$ cat config.mk
export PLATFORM = asap7
export DESIGN_NAME = axi_read_burst_engine
export DESIGN_NICKNAME = d
export VERILOG_FILES = /design/src/rtl/axi_read_burst_engine.sv
export SDC_FILE = /design/constraint.sdc
export NUM_CORES = 1
export LEC_CHECK = 0
export ABC_CLOCK_PERIOD_IN_PS = 440
export BUFFER_PORTS_ARGS = -buffer_cell BUFx2_ASAP7_75t_R
export CORE_MARGIN = 1.2
export CORE_UTILIZATION = 40
export CORNER = WC
export CTS_BUF_LIST = BUFx8_ASAP7_75t_R
export DETAILED_ROUTE_END_ITERATION = 6
export GPL_ROUTABILITY_DRIVEN = 0
export PLACE_DENSITY = 0.67
export SLEW_MARGIN = 20
export SYNTH_ARGS = -nofsm -noshare
export SYNTH_HDL_FRONTEND = slang
export SYNTH_SLANG_ARGS = --single-unit
$ cat constraint.sdc
# times in ps, capacitances in fF
create_clock -name ACLK -period 440 [get_ports ACLK]
set_input_delay 0 -clock ACLK [delete_from_list [all_inputs] [get_ports ACLK]]
set_output_delay 0 -clock ACLK [all_outputs]
set_load 2 [all_outputs]
$ cat src/rtl/axi_read_burst_engine.sv
// AXI read burst engine: one outstanding AR burst, one beat per memory read.
// FIXED/INCR/WRAP addressing with DECERR/SLVERR bursts returned without memory access.
module axi_read_burst_engine #(
    parameter int ID_WIDTH   = 2,
    parameter int MEM_AWIDTH = 7
) (
    input  logic                ACLK,
    input  logic                ARESETn,
    input  logic [ID_WIDTH-1:0] ARID,
    input  logic [31:0]         ARADDR,
    input  logic [3:0]          ARLEN,
    input  logic [1:0]          ARSIZE,
    input  logic [1:0]          ARBURST,
    input  logic                ARVALID,
    output logic                ARREADY,
    output logic [ID_WIDTH-1:0] RID,
    output logic [31:0]         RDATA,
    output logic [1:0]          RRESP,
    output logic                RLAST,
    output logic                RVALID,
    input  logic                RREADY,
    output logic [31:0]         address_out,
    output logic                memread,
    input  logic [31:0]         data_in
);

    typedef enum logic [1:0] {IDLE, READ, DATA, RESP} state_t;

    state_t              state, state_nxt;
    logic [ID_WIDTH-1:0] id_q;
    logic [31:0]         cur_addr;
    logic [3:0]          len_q;
    logic [3:0]          beat_cnt;
    logic [1:0]          size_q;
    logic [1:0]          burst_q;
    logic [1:0]          resp_q;
    logic [31:0]         rdata_q;
    logic [1:0]          ar_resp;
    logic [31:0]         step;
    logic [31:0]         wrap_mask;
    logic [31:0]         incr_addr;
    logic [31:0]         nxt_addr;
    logic [31:0]         data_masked;
    logic                r_hs;

    assign ARREADY = (state == IDLE);
    assign RVALID  = (state == RESP);
    assign memread = (state == READ);
    assign RLAST   = RVALID && (beat_cnt == 4'd0);
    assign RID     = id_q;
    assign RRESP   = resp_q;
    assign RDATA   = rdata_q;
    assign r_hs    = RVALID && RREADY;

    always_comb begin
        ar_resp = 2'b00;
        if ((ARADDR >> MEM_AWIDTH) != 32'd0) begin
            ar_resp = 2'b11;
        end else if (ARSIZE == 2'b11 || ARBURST == 2'b11 ||
                     (ARBURST == 2'b10 &&
                      !(ARLEN == 4'd1 || ARLEN == 4'd3 ||
                        ARLEN == 4'd7 || ARLEN == 4'd15))) begin
            ar_resp = 2'b10;
        end
    end

    // WRAP keeps the upper address bits and wraps the low bits inside the burst window
    assign step      = 32'd1 << size_q;
    assign wrap_mask = ((32'({len_q}) + 32'd1) << size_q) - 32'd1;
    assign incr_addr = cur_addr + step;

    always_comb begin
        nxt_addr = incr_addr;
        unique case (burst_q)
            2'b00:   nxt_addr = cur_addr;
            2'b10:   nxt_addr = (cur_addr & ~wrap_mask) | (incr_addr & wrap_mask);
            default: nxt_addr = incr_addr;
        endcase
    end

    always_comb begin
        data_masked = data_in;
        unique case (size_q)
            2'b00:   data_masked = {24'd0, data_in[7:0]};
            2'b01:   data_masked = {16'd0, data_in[15:0]};
            default: data_masked = data_in;
        endcase
    end

    always_ff @(posedge ACLK) begin
        if (!ARESETn) state <= IDLE;
        else          state <= state_nxt;
    end

    always_comb begin
        state_nxt = state;
        unique case (state)
            IDLE: if (ARVALID) state_nxt = (ar_resp == 2'b00) ? READ : RESP;
            READ: state_nxt = DATA;
            DATA: state_nxt = RESP;
            RESP: begin
                if (RREADY) begin
                    if (RLAST)                 state_nxt = IDLE;
                    else if (resp_q == 2'b00) state_nxt = READ;
                    else                       state_nxt = RESP;
                end
            end
            default: state_nxt = IDLE;
        endcase
    end

    always_ff @(posedge ACLK) begin
        if (!ARESETn) begin
            id_q        <= '0;
            cur_addr    <= '0;
            len_q       <= '0;
            beat_cnt    <= '0;
            size_q      <= '0;
            burst_q     <= '0;
            resp_q      <= '0;
            rdata_q     <= '0;
            address_out <= '0;
        end else begin
            if (state == IDLE && ARVALID) begin
                id_q        <= ARID;
                cur_addr    <= ARADDR;
                len_q       <= ARLEN;
                beat_cnt    <= ARLEN;
                size_q      <= ARSIZE;
                burst_q     <= ARBURST;
                resp_q      <= ar_resp;
                rdata_q     <= '0;
                address_out <= ARADDR;
            end
            if (state == DATA) rdata_q <= data_masked;
            if (r_hs && !RLAST) begin
                beat_cnt <= beat_cnt - 4'd1;
                cur_addr <= nxt_addr;
                if (resp_q == 2'b00) address_out <= nxt_addr;
            end
        end
    end

endmodule

# Yosys cells after proc, flatten, opt, wreduce, memory -nomap -nowiden
# Cells that the tools add are included.
# W data, S select, Z words.
# totals
ff_bits,114
in_bits,78
out_inout_bits,72
wordCells,75
# classes
add_sub_neg,4
eq_ne,14
n_shift,2
mux,19
n_bitwise,4
n_reduce_logical,22
# op_table
cell,n
$mux W32,7
$pmux W32 S2,2
$and A32 B32 Y32,2
$add A32 B32 Y32,1
$not A32 Y32,1
$or A32 B32 Y32,1
$reduce_bool A32 Y1,1
$shl A1 B2 Y32 const A,1
$shl A5 B2 Y32,1
$sub A32 B1 Y32 const B,1
$mux W2,7
$eq A2 B2 Y1 const B,6
$logic_not A2 Y1,5
$mux W4,2
$pmux W2 S4,1
$add A4 B1 Y5 const B,1
$logic_and A1 B1 Y1,5
$logic_or A1 B1 Y1,5
$eq A2 B1 Y1 const B,2
$eq A4 B1 Y1 const B,1
$eq A4 B2 Y1 const B,1
$eq A4 B3 Y1 const B,1
$eq A4 B4 Y1 const B,1
$logic_not A4 Y1,1
6 further kinds,8

# Depth between registers and ports, before layout
# depth
depth_word,13
mapped_depth,10
depth_no_buf,6

# Worst setup path before layout
# No wires, ideal clock.
# synth_path
path_kind,register -> register
start,register cur_addr[4]
end,register cur_addr[25]
setup_ps,8.2
arrival_ps,461.7
t_required_ps,431.8
path_slack_ps,-29.9
stages_incl_launch_ff,8
n_path_buf,2
synth_period_minus_slack_ps,469.9
cell_sequence,DFFHQNx1 OR3x1 BUFx3 OR4x1 OR3x1 OR4x1 OA211x2 BUFx3
# synth_via
elab_chain_cells,5
# synth_rtl
element,line,source
"start, declared",31,logic [31:0] cur_addr;
"start signal, assigned",138,cur_addr <= nxt_addr;
$add A32 B32 Y32 *,70,assign incr_addr = cur_addr + step;
$and A32 B32 Y32,76,2'b10: nxt_addr = (cur_addr & ~wrap_mask) | (incr_addr & wrap_mask);
$or A32 B32 Y32,76,
$pmux W32 S2 *,74,unique case (burst_q)
$mux W32 *,136,if (r_hs && !RLAST) begin
# Mark *: on every way between the ends. The rest lies on a longest branch, timed or not.
# A chain may end at the register's enable or synchronous reset.

# Final worst setup path
# layout_path
start,register cur_addr[11]
end,register cur_addr[20]
# Same word-level chain as after synthesis.

==> reports/metrics.cfg <==
[timing]
final_max_slew_viol_count=0
worst_slew_pin_slew_ps=131
max_freq_mhz=2320
rsz0062_at_grt=no
setup_viol_count_final=0
period_share_pct=98.1
hold_violations=0
period_needed_ps=432
maxSlewHeadroom_pct=59.1
fin_worst_skew_ps=5.48

[power]
power.density_nw_per_um2=5270
ir_worst_vdd_mv=1.95
power_uw=668
p_leak_nw=1700

[hold_path]
whs_path_depth=3
hp-class=in -> reg

[detailed_routing]
vias_per_cell=7.17
drcViolationCount=0
wl_per_cell_um=2.20
wirelength_mm=2.70
wl_m4_um=217
vias=8806
wl_m2_mm=1.06
drt_iter0_drc=204
dr.pass1.iters=4
ant_nets=0
m3WireLength_mm=1.28

[die]
ios=150
rows=58
dieArea_sq_um=334
die_y_um=18.3
core_sq_um=248
die_width_um=18.3
initial_utilization_pct=40.7

[synthesis]
syn_avg_cell_area_sq_um=0.119
async_reset_ff_share_pct=0
synth_top_area_share_pct=32.9
synth_area_sq_um=101
ys.flop_type=DFFHQNx1
synth_area_leaders=DFFHQNx1 33%, OA211x2 6.5%, BUFx2 6.4%
yosysSeqAreaShare_pct=32.9
synthMostInstantiatedCell=INVx1
synthCells=846
yosys.area.top_type=DFFHQNx1
syn_nets=924
ys_seq_elements=114
synth_common_cells=116 x INVx1, 114 x DFFHQNx1, 89 x BUFx2
synth_cell_types=37
ys.warnings.count=1

[clocking]
cts_tree=done
clock_path_buffers=2
cts-root-buf=BUFx8
h-tree-depth=4
clk_latency_ps=89
cts_buffers=17
clkTransAtPathRegs_ps=22
cts_sinks=114

[global_route]
first_global_vias=8221
grt_pass1_wl_mm=4.14
grt_start_max_net_pins=57
grt-ovfl-total=0
grt_use_total_pct=9.50

[placement]
port_buffers=149
dp_hpwl_mm=1.92

[worst_setup_path]
cp_data_arrival_time_ps=500
startpoint_type=flip-flop
cp_max_fo=3
r2r_cells=5
path_class=reg -> reg
cp_data_required_time_ps=508
crit_path_end_kind=flip-flop

[run_status]
outcome=finished, final reports clean

[cells_and_area]
diodes=0
fin_util_pct=51.1
drive_gt1_share_pct=51.3
fin_nets=1178
synthToLayoutAreaGrowth_pct=25.6

[flow_run]
maxCapViolations=0

## state kept, by name (all words and copies together) (netlist names)
register and count:
RDATA 32, RID 2, RRESP 2, address_out 32, beat_cnt 4, burst_q 2
cur_addr 32, len_q 4, size_q 2, state 2
## per-stage QoR
step / instance area (sq um) / instances / hold WS [ps] / worst slack [ps] / setup TNS, ps
finish: 127 / 1229 / 3.49 / 8.41 / 0
detailed placement: 113 / 1078 / 53.0 / -1.23 / -1.23
global placement: 113 / 1078 / 52.7 / 6.84 / 0
floorplan: 101 / 846 / 13.5 / -28.5 / -269
global route: 127 / 1229 / 2.30 / 0.223 / 0
CTS: 126 / 1225 / 1.19 / 4.07 / 0
## kinds of logic after synthesis
logic type                share of synthesized area (%)
xor gates and xnor gates                           2.08
AOI/OAI and AO/OA                                  28.5
and+or+nand+nor                                    23.0
DFF                                                32.9
buffers and inverters                              13.5
## area by class of cell
cell class / count / area (sq um)
well taps: 116 / 3.38
multi-input cells: 507 / 54.4
fillers: 1305 / 121
inverters: 116 / 5.07
clock inverters: 12 / 0.787
repair buffers: 344 / 26.3
clock buffers: 20 / 3.50
flip-flops and latches: 114 / 33.2
## layout by cell type (no fill, tap or decap), types with 3 or more instances in the layout
master    count
AO211x2       3
BUFx6f       13
XOR2x2        3
INVx4         3
AOI221x1      3
INVx1       118
OAI21x1      20
OA211x2      56
OA21x2       34
INVx2         5
AO221x1      12
BUFx2       318
AND4x1       10
AO21x1       39
OA31x2        5
OR2x2        16
NAND2x1      43
OR4x1        26
AO32x1       50
OR3x1        27
BUFx3        11
AOI21x1      11
BUFx8        20
OR5x1         8
AND3x1       23
AOI211x1      3
NOR2x1       18
DFFHQNx1    114
XNOR2x2       9
AND2x2       62
NOR3x1        4
AO22x1        7
## path summary, 6_finish.rpt
path	start	end	slack [ps]
hold / removal	ARVALID	state[0]	3
setup / recovery	cur_addr[11]	cur_addr[20]	8
setup reg to reg	cur_addr[11]	cur_addr[20]	8
hold reg to reg	beat_cnt[3]	beat_cnt[3]	101
## where the power goes
part / internal, mW / switching [mW]
combinational: 0.0833 / 0.0813
sequential: 0.267 / 0.00968
clock: 0.126 / 0.0987
## layer usage
layer | GRT usage [%] | share of wire [%]
M3 | 18.9 | 47
M4 | 2.23 | 8.0
M5 | 3.53 | 5.2
M6 | 0 | 0
M7 | 0 | 0
M2 | 21.6 | 39
## what timing repair did
item                       in CTS  in global routing
setup endpoints to repair       1                 23
setup buffers                   0                  4
hold buffers                  115                  0
hold endpoints to repair       72                  0
gates resized for setup         1                  9
pin swaps                       0                  4
cloned                          0                  1
## critical path, cell delays in order (launching register included)
cell	delay, ps
DFFHQNx1	93
OR5x1	93
OR3x1	60
OR4x1	75
XNOR2x2	52
OA211x2	37
(Power assumes the default switching activity.)
